$ cat config.mk
export PLATFORM = asap7
export DESIGN_NAME = credit_tx_port
export DESIGN_NICKNAME = d
export VERILOG_FILES = /design/src/rtl/credit_tx_port.sv
export SDC_FILE = /design/constraint.sdc
export NUM_CORES = 1
export LEC_CHECK = 0
export BUFFER_PORTS_ARGS = -buffer_cell BUFx3_ASAP7_75t_R
export CORE_MARGIN = 2
export CORE_UTILIZATION = 31
export CORNER = WC
export CTS_BUF_LIST = BUFx4_ASAP7_75t_R BUFx8_ASAP7_75t_R
export DETAILED_ROUTE_END_ITERATION = 12
export SETUP_SLACK_MARGIN = 30.0
export SYNTH_ARGS = -nofsm -noshare
export SYNTH_HDL_FRONTEND = slang
export SYNTH_SLANG_ARGS = --single-unit
$ cat constraint.sdc
# times in ps, capacitances in fF
create_clock -name clk -period 380 [get_ports clk]
set_input_delay 76 -clock clk [delete_from_list [all_inputs] [get_ports clk]]
set_output_delay 76 -clock clk [all_outputs]
set_load 1 [all_outputs]
$ cat src/rtl/credit_tx_port.sv
// Credit-based transmit port: stages local flits in a small FIFO and launches
// one toward the router input only while a downstream credit is held.
`ifndef ROUTER_WIDTH
`define ROUTER_WIDTH 8
`endif

module credit_tx_port #(
    parameter int DATA_WIDTH = `ROUTER_WIDTH,
    parameter int FIFO_DEPTH = 4,
    parameter int CREDIT_MAX = 4
) (
    input  logic                            clk,
    input  logic                            rst,
    input  logic                            tx_valid,
    input  logic [DATA_WIDTH-1:0]           tx_data,
    output logic                            tx_ready,
    output logic                            out_data_valid,
    output logic [DATA_WIDTH-1:0]           out_data,
    input  logic                            in_credit,
    output logic [$clog2(CREDIT_MAX):0]     credit_cnt,
    output logic                            credit_err,
    output logic                            idle
);

    localparam int AW = $clog2(FIFO_DEPTH);
    localparam int CW = $clog2(CREDIT_MAX) + 1;
    localparam logic [AW:0]   FIFO_FULL = (AW+1)'(FIFO_DEPTH);
    localparam logic [CW-1:0] CRED_FULL = CW'(CREDIT_MAX);

    logic [DATA_WIDTH-1:0] mem_p0 [FIFO_DEPTH];
    logic [AW-1:0]         wr_ptr_p0;
    logic [AW-1:0]         rd_ptr_p0;
    logic [AW:0]           count_p0;
    logic [DATA_WIDTH-1:0] data_p1;
    logic                  vld_p1;

    logic                  full;
    logic                  empty;
    logic                  wr_en;
    logic                  send;
    logic [CW-1:0]         credit_nxt;
    logic                  credit_ovf;

    // Returns {overflow, next_count}; a credit returned at the ceiling is
    // dropped and flagged instead of wrapping the counter.
    function automatic logic [CW:0] credit_update(input logic [CW-1:0] cnt,
                                                  input logic          dec,
                                                  input logic          inc);
        logic [CW:0] res;
        res = {1'b0, cnt};
        if (inc && !dec) begin
            if (cnt == CRED_FULL) res = {1'b1, cnt};
            else                  res = {1'b0, cnt + CW'(1)};
        end else if (dec && !inc) begin
            res = {1'b0, cnt - CW'(1)};
        end
        return res;
    endfunction

    always_comb begin
        full  = (count_p0 == FIFO_FULL);
        empty = (count_p0 == '0);
        wr_en = tx_valid && !full;
        send  = !empty && (credit_cnt != '0);
        {credit_ovf, credit_nxt} = credit_update(credit_cnt, send, in_credit);
    end

    assign tx_ready       = !full;
    assign out_data_valid = vld_p1;
    assign out_data       = data_p1;
    assign idle           = empty && (credit_cnt == CRED_FULL) && !vld_p1;

    // Stage p0: staging FIFO storage (payload only, no reset needed)
    always_ff @(posedge clk) begin
        if (wr_en) mem_p0[wr_ptr_p0] <= tx_data;
    end

    // Stage p0: FIFO pointers, occupancy and credit state
    always_ff @(posedge clk) begin
        if (rst) begin
            wr_ptr_p0  <= '0;
            rd_ptr_p0  <= '0;
            count_p0   <= '0;
            credit_cnt <= CRED_FULL;
            credit_err <= 1'b0;
        end else begin
            if (wr_en) wr_ptr_p0 <= wr_ptr_p0 + AW'(1);
            if (send)  rd_ptr_p0 <= rd_ptr_p0 + AW'(1);
            case ({wr_en, send})
                2'b10:   count_p0 <= count_p0 + (AW+1)'(1);
                2'b01:   count_p0 <= count_p0 - (AW+1)'(1);
                default: count_p0 <= count_p0;
            endcase
            credit_cnt <= credit_nxt;
            if (credit_ovf) credit_err <= 1'b1;
        end
    end

    // Stage p1: output register toward the router input
    always_ff @(posedge clk) begin
        if (rst) begin
            vld_p1  <= 1'b0;
            data_p1 <= '0;
        end else begin
            vld_p1 <= send;
            if (send) data_p1 <= mem_p0[rd_ptr_p0];
        end
    end

endmodule
======== Word-level counts from Yosys, hierarchy flattened ========
Memories as Yosys holds them, arrays and structs flattened. A register that Yosys moved wholly into a read port is not among the register bits.
Cells that the tools add are included.
word-level totals
  memory bits (writable) .................. 32
  register bits ........................... 12
  logic and storage cells ................. 40
  output and inout port bits .............. 15
  memories ................................ 1
memory list
  name    words  bits a word  rd ports  clocked after memory_dff  wr ports  RTL line  source
  mem_p0  4      8            1         1                         1         30        logic [DATA_WIDTH-1:0] mem_p0 [FIFO_DEPTH];
operators by class
  reduce and logical (&&, ||, !) cells .... 16
  $add $sub $neg .......................... 6
  eq/ne operators ......................... 5
  multiplexer cells ....................... 6
operators by type and width
  operator               number
  $mux W4                2
  $add A3 B1 Y3 const B  2
  $eq A3 B3 Y1 const B   2
  $logic_and A1 B1 Y1    6
  $pmux W3 S2            1
  $sub A3 B1 Y3 const B  2
  $logic_not A1 Y1       5
  $add A2 B1 Y2 const B  2
  $reduce_bool A2 Y1     2
  $logic_not A3 Y1       1
  $mux W3                1
  $reduce_bool A3 Y1     1
  $eq A2 B1 Y1 const B   1
  $eq A2 B2 Y1 const B   1
  $mux W1                2
  $ne A2 B2 Y1 const B   1
  $reduce_and A2 Y1      1

======== Longest topological paths before layout ========
Gate-level depths: netlist of the first run.
  depth after elaboration ................. 7
  mapped depth ............................ 7

======== Least setup slack after synthesis of the first run ========
Ideal clock, no wire load.
  path type ............................... register -> register
  start ................................... reg count_p0[1]
  end ..................................... reg data_p1[4] (netlist: out_data[4]) (read register of mem_p0)
  stages on the path, launching flop included .. 8
  buffers on the path ..................... 4
  data arrival time ....................... 361.3 ps
  setup slack ............................. 10.8 ps
  clock period less this slack ............ 369.2 ps
  required time ........................... 372.1 ps
  cell sequence ........................... DFFHQNx1 BUFx6f AO33x2 BUFx6f BUFx12f OR3x1 OA211x2 BUFx6f
between the ends
  longest elaborated chain between the ends .. 3
RTL lines
  element                 RTL line  source
  from (decl)             33        logic [AW:0] count_p0;
  from (signal assigned)  90        2'b10: count_p0 <= count_p0 + (AW+1)'(1);
  from (signal assigned)  91        2'b01: count_p0 <= count_p0 - (AW+1)'(1);
  from (signal assigned)  92        default: count_p0 <= count_p0;
  $logic_not A3 Y1        62        empty = (count_p0 == '0);
  $logic_not A1 Y1        64        send = !empty && (credit_cnt != '0);
  $logic_and A1 B1 Y1     64
  to (decl)               34        logic [DATA_WIDTH-1:0] data_p1;
Every way passes these cells.
A chain may end at the register's enable or synchronous reset.

======== Worst setup path in the final report of the first run ========
  start ................................... reg count_p0[0]
  end ..................................... out idle
between the ends
  longest elaborated chain between the ends .. 3
RTL lines
  element                           RTL line  source
  $logic_not A3 Y1                  62
  $logic_and A1 B1 Y1 (2 in a row)  71        assign idle = empty && (credit_cnt == CRED_FULL) && !vld_p1;
  to (decl)                         22        output logic idle
Every way passes these cells.

==> reports/metrics.yaml, run 1 <==
die:
  fp-row-count: 39
  start_util: 0.325
  dieArea_um2: 223
  core_um2: 114
  dieWidth_um: 14.9
  ioPinCount: 27
  die_h_um: 14.9
min_path:
  hold_start: "rst"
  min_path_type: "in -> reg"
pwr:
  swShare: 0.327
  internal_power_mw: 0.371
  leakage_nw: 570
  comb_power_share: 0.482
  p_seq_frac: 0.391
  clkPwrFrac: 0.127
  p_switching_mw: 0.181
  p_per_area_mw_per_mm2: 12200
  ir_drop_mv: 5.82
critical_path:
  cpMostUsedCell: "BUFx3"
  startpoint: "count_p0[0]$_SDFFE_PP0P_"
  slowest_stage: "DFFHQNx1"
  cp_max_fo: 3
  critPathArrivalTime_ps: 328
  critPathMaxStageDelay_ps: 91
  crit_chain: "BUFx3 > AND3x4 > AND5x2 > BUFx3"
  required_ps: 304
  r2r_start: "count_p0[2]$_SDFFE_PP0P_"
  critPathKind: "reg -> out"
  crit_path_end_kind: "output port"
  startpoint_type: "flip-flop"
timing:
  fin_ws_ps: -24.2
  slew_headroom: 0.628
  setup_viol: 2
  finClkSkew_ps: 6.16
  worstMarginPinSlew_ps: 119
  finalHoldViolations: 0
  period_needed_ps: 404
  timing.fmax_ghz: 2.47
  slew_violations: 0
  rsz0062_at_grt: "yes"
  fin_crit_sh: 1.06
place:
  gp_congestion: 0.519
  port_buffers: 26
  dp_hpwl_um: 519
  dpl_cell_area_um2: 40.2
  place_inst: 387
grt:
  m2_usage: 0.0993
  grtUsagem3: 0.0751
  grt_max_degree: 36
  grt_overflow: 0
  grt_use_m4: 0.0144
  track_usage: 0.0410
  grt_pass1_vias: 2377
  grt_pass1_wl_mm: 1.20
  top_usage_layer: "M2"
cells_and_area:
  nNetsFinal: 359
  final_area_um2: 45.2
  multi_input_area_um2: 17.7
  drive_gt1_frac: 0.397
  num_antenna_cells: 0
  fin_cells: 426
  regArea_um2: 15.2
  area_growth_pct: 22.0
  fillerInstances: 567
clocking:
  cts.sinks: 52
  numCtsBuffers: 5
  cts_tree: "built"
  cts_buffer_depth: 2
  ctsHoldBuffers: 0
  h-tree-depth: 2
  clockRootBuffer: "BUFx4"
  path_clk_slew_ps: 46
  clk_latency_ps: 87
yosys:
  syn_area_per_cell_um2: 0.125
  syn_inst: 297
  ys.flop_type: "DFFHQNx1"
  syn_nets: 309
  seq_area_frac_synth: 0.409
  synth-async-reset-ratio: 0
  ys.warnings.count: 1
  synth_area_leader_cell: "DFFHQNx1"
  synth_top_cells_by_area: "DFFHQNx1 (41%), OA211x2 (9.1%), AO21x1 (7.8%)"
  synth_top_area_share: 0.409
  postSynthRegisterBits: 52
  synth_most_common_cell: "DFFHQNx1"
  synth.cell_area_um2: 37.1
  synth_common_cells: "DFFHQNx1 (52), INVx1 (44), AO21x1 (33), OA211x2 (29), AND3x1 (22)"
  synth_cell_types: 29
routing:
  drt-initial-drc-count: 57
  vias: 2690
  antenna_left: 0
  vias_per_cell: 6.31
  wl_per_cell_um: 1.83
  wl_um: 780
  first_pass_iters: 4
  drc: 0
status:
  violations: "negative setup slack"
  status: "finished with violations"
job:
  cap_viol_max_count: 0
placed cells by master, fill, tap and decap left out, types with 3 or more instances in the layout:
| cell type | netlist | routed |
|---|---|---|
| DFFHQNx1 | 52 | 51 |
| BUFx3 | 4 | 42 |
| INVx1 | 44 | 40 |
| AO21x1 | 33 | 33 |
| OA211x2 | 29 | 29 |
| AND3x1 | 22 | 20 |
| AOI21x1 | 19 | 19 |
| NAND2x1 | 21 | 18 |
| BUFx2 | 18 | 16 |
| BUFx6f | 6 | 15 |
| OR3x1 | 14 | 14 |
| BUFx4 | 0 | 5 |
| INVx2 | 1 | 4 |
| OA21x2 | 4 | 4 |
| NAND2x2 | 0 | 3 |
| AND2x2 | 5 | 3 |
| AND4x1 | 3 | 3 |
| OAI21x1 | 3 | 3 |
| NOR2x1 | 4 | 3 |
sequential cells by signal, summed over array words and instances (netlist names):
register / count
rd_ptr_p0: 2
out_data: 8
count_p0: 3
credit_err: 1
out_data_valid: 1
mem_p0: 32
credit_cnt: 3
wr_ptr_p0: 2
final timing paths:
kind	end	slack, ps	depth (start not counted)
setup / recovery	idle	-24	4
hold / removal	wr_ptr_p0[1]$_SDFFE_PP0P_	3	2
setup reg to reg	count_p0[0]$_SDFFE_PP0P_	11	7
hold reg to reg	mem_p0[1][4]$_DFFE_PP_	96	2
per-layer routing:
layer | wire, um | vias up | share of wire
M1 | - | 1092 | -
M2 | 345 | 1459 | 0.44
M3 | 354 | 122 | 0.45
M4 | 58 | 17 | 0.074
M5 | 22 | 0 | 0.028
M6 | 0 | 0 | 0
M7 | 0 | - | 0
power by group through the flow:
stage | clock network (mW) | logic (mW) | registers [mW]
2_1_floorplan | 0 | 0.196 | 0.219
5_1_grt | 0.0748 | 0.281 | 0.219
3_5_place_dp | 0 | 0.215 | 0.223
6_report | 0.0701 | 0.267 | 0.216
3_3_place_gp | 0 | 0.213 | 0.223
4_1_cts | 0.0710 | 0.244 | 0.216
layout make-up:
type | instances | share of cell area
multi-input combinational | 169 | 0.391
clock buffer | 6 | 0.0151
sequential | 52 | 0.335
timing repair buffer | 73 | 0.155
tap | 78 | 0.0503
timing repair inverter | 1 | 0.00226
inverter | 45 | 0.0471
clock inverter | 2 | 0.00387
stage by stage:
step / hold WS [ps] / setup TNS (ps) / power [mW] / utilization / setup slack, ps
finish: 2.76 / -33.1 / 0.553 / 0.396 / -24.2
global placement: 96.4 / 0 / 0.436 / 0.351 / 15.7
floorplan: 67.3 / 0 / 0.415 / - / 10.8
global route: 0.341 / -53.0 / 0.575 / 0.396 / -33.0
detailed placement: 96.5 / 0 / 0.438 / 0.351 / 15.4
CTS: 2.46 / -40.4 / 0.531 / 0.380 / -21.6
worst max-delay path: cells and delay by family (launching register included):
family	cells	cell delay [ps]
buffers and inverters	2	63
DFF	1	91
and+or+nand+nor	2	89
cells by family after synthesis:
logic type | Yosys count | synth area share
AOI/OAI and AO/OA | 90 | 0.258
and+or+nand+nor | 77 | 0.189
buffers and inverters | 76 | 0.135
DFF | 52 | 0.409
xor gates and xnor gates | 2 | 0.00865
what timing repair did:
item                                    4_1_cts  5_1_grt
gates cloned                                  1        2
pin swaps                                    21       23
setup buffers                                16       12
gates resized for setup                      29       21
endpoints found under the setup margin       39       50
(Power assumes the default switching activity.)
==> run 2, diff against run 1 <==
TNS_END_PERCENT = 20   (was default)
==> reports/metrics.yaml, run 2 (synthesis results as in run 1) <==
routing:
  maxUsedRoutingLayer: "M5"
  wl_per_cell_um: 1.75
  drt-initial-drc-count: 66
  vias_per_cell: 6.20
  first_pass_iters: 4
  route.layer.m2.wl_um: 320
  wl_um: 731
  vias: 2586
  antenna_left: 0
  drc: 0
  wl_m3_um: 346
  wl_m4_um: 43
grt:
  grt_overflow: 0
  track_usage: 0.0372
  grt_pass1_vias: 2343
  grt_max_degree: 36
  grt_pass1_wl_mm: 1.12
die:
  dieWidth_um: 14.9
  die_h_um: 14.9
  core_um2: 114
  dieArea_um2: 223
  fp-row-count: 39
  ioPinCount: 27
  start_util: 0.325
pwr:
  clkPwrFrac: 0.128
  swShare: 0.326
  p_switching_mw: 0.169
  p_per_area_mw_per_mm2: 11800
  ir_drop_mv: 4.74
  leakage_nw: 542
  internal_power_mw: 0.350
  comb_power_share: 0.457
  p_total_mw: 0.520
  p_seq_frac: 0.415
cells_and_area:
  final_cell_mix: "DFFHQNx1 (51), INVx1 (42), AO21x1 (33), BUFx3 (33), OA211x2 (30)"
  drive_gt1_frac: 0.363
  area_growth_pct: 18.4
  largest_reg_flops: 32
  largest-register: "mem_p0"
  num_antenna_cells: 0
  final_common_cell: "DFFHQNx1"
  nNetsFinal: 350
clocking:
  h-tree-depth: 2
  path_clk_slew_ps: 44
  clk_latency_ps: 86
  numCtsBuffers: 5
  cts_tree: "built"
  ctsHoldBuffers: 0
  cts_buffer_depth: 2
  clockRootBuffer: "BUFx4"
  cts.sinks: 52
critical_path:
  startpoint_type: "flip-flop"
  cp_max_fo: 3
  critPathArrivalTime_ps: 337
  critPathKind: "reg -> out"
  crit_path_end_kind: "output port"
  required_ps: 304
status:
  status: "finished with violations"
  violations: "negative setup slack"
timing:
  finalHoldViolations: 0
  slew_violations: 0
  finClkSkew_ps: 6.44
  setup_viol: 5
  fin_crit_sh: 1.09
  worstMarginPinSlew_ps: 122
  slew_headroom: 0.620
  period_needed_ps: 413
  rsz0062_at_grt: "yes"
  fin_ws_ps: -33.1
  fin_tns_setup_ps: -66.3
  timing.fmax_ghz: 2.42
place:
  gp_congestion: 0.520
  dp_slack_ps: 20.1
  dp_hpwl_um: 514
  port_buffers: 26
job:
  cap_viol_max_count: 0
min_path:
  min_path_type: "in -> reg"
==> run 2: cell type report <==
class | count | area [um^2]
fillers | 579 | 70.4
flip-flops and latches | 52 | 15.2
multi-input cells | 171 | 17.4
well taps | 78 | 2.27
inverters | 45 | 2.03
repair buffers | 63 | 6.09
clock buffers | 6 | 0.612
clock inverters | 2 | 0.379
==> run 2: power by group through the flow <==
stage / sequential (mW) / combinational [mW] / clock [mW]
6_report: 0.216 / 0.237 / 0.0666
4_1_cts: 0.216 / 0.232 / 0.0677
3_5_place_dp: 0.223 / 0.213 / 0
5_1_grt: 0.219 / 0.251 / 0.0714
2_1_floorplan: 0.219 / 0.195 / 0
3_3_place_gp: 0.222 / 0.212 / 0
==> run 2: worst max-delay path, cell delays in order (launching register included) <==
cell and delay [ps]:
DFFHQNx1 93, BUFx6f 33, AND3x1 43, AND5x1 57
BUFx3 28
==> run 2: per-layer routing <==
metal  up-vias  track usage
M1        1078            -
M7           -            0
M6           0            0
M5           0       0.0119
M4          19       0.0118
M2        1386       0.0857
M3         103       0.0717
==> run 2: final timing paths <==
kind         depth (start not counted)                     start                         end  slack [ps]
max                                  4  count_p0[2]$_SDFFE_PP0P_                        idle         -33
min                                  2                       rst  credit_cnt[0]$_SDFFE_PP0P_           8
max reg2reg                          7  count_p0[1]$_SDFFE_PP0P_  credit_cnt[0]$_SDFFE_PP0P_          -8
min reg2reg                          2    mem_p0[1][0]$_DFFE_PP_      mem_p0[1][0]$_DFFE_PP_          96
==> run 2: what timing repair did <==
item                       4_1_cts  5_1_grt
pin swaps                        4       22
setup endpoints to repair       24       53
setup buffers                    9        9
gates resized for setup         14       21
gates cloned                     1        3
==> run 2: per-stage QoR <==
stage | hold slack, ps | utilization | instance area (um^2) | std cells
floorplan | 67.3 | - | 37.1 | 297
global placement | 96.4 | 0.351 | 40.1 | 387
detailed placement | 97.0 | 0.351 | 40.1 | 387
CTS | 6.93 | 0.370 | 42.3 | 405
global route | 4.83 | 0.384 | 43.9 | 417
finish | 7.51 | 0.384 | 43.9 | 417
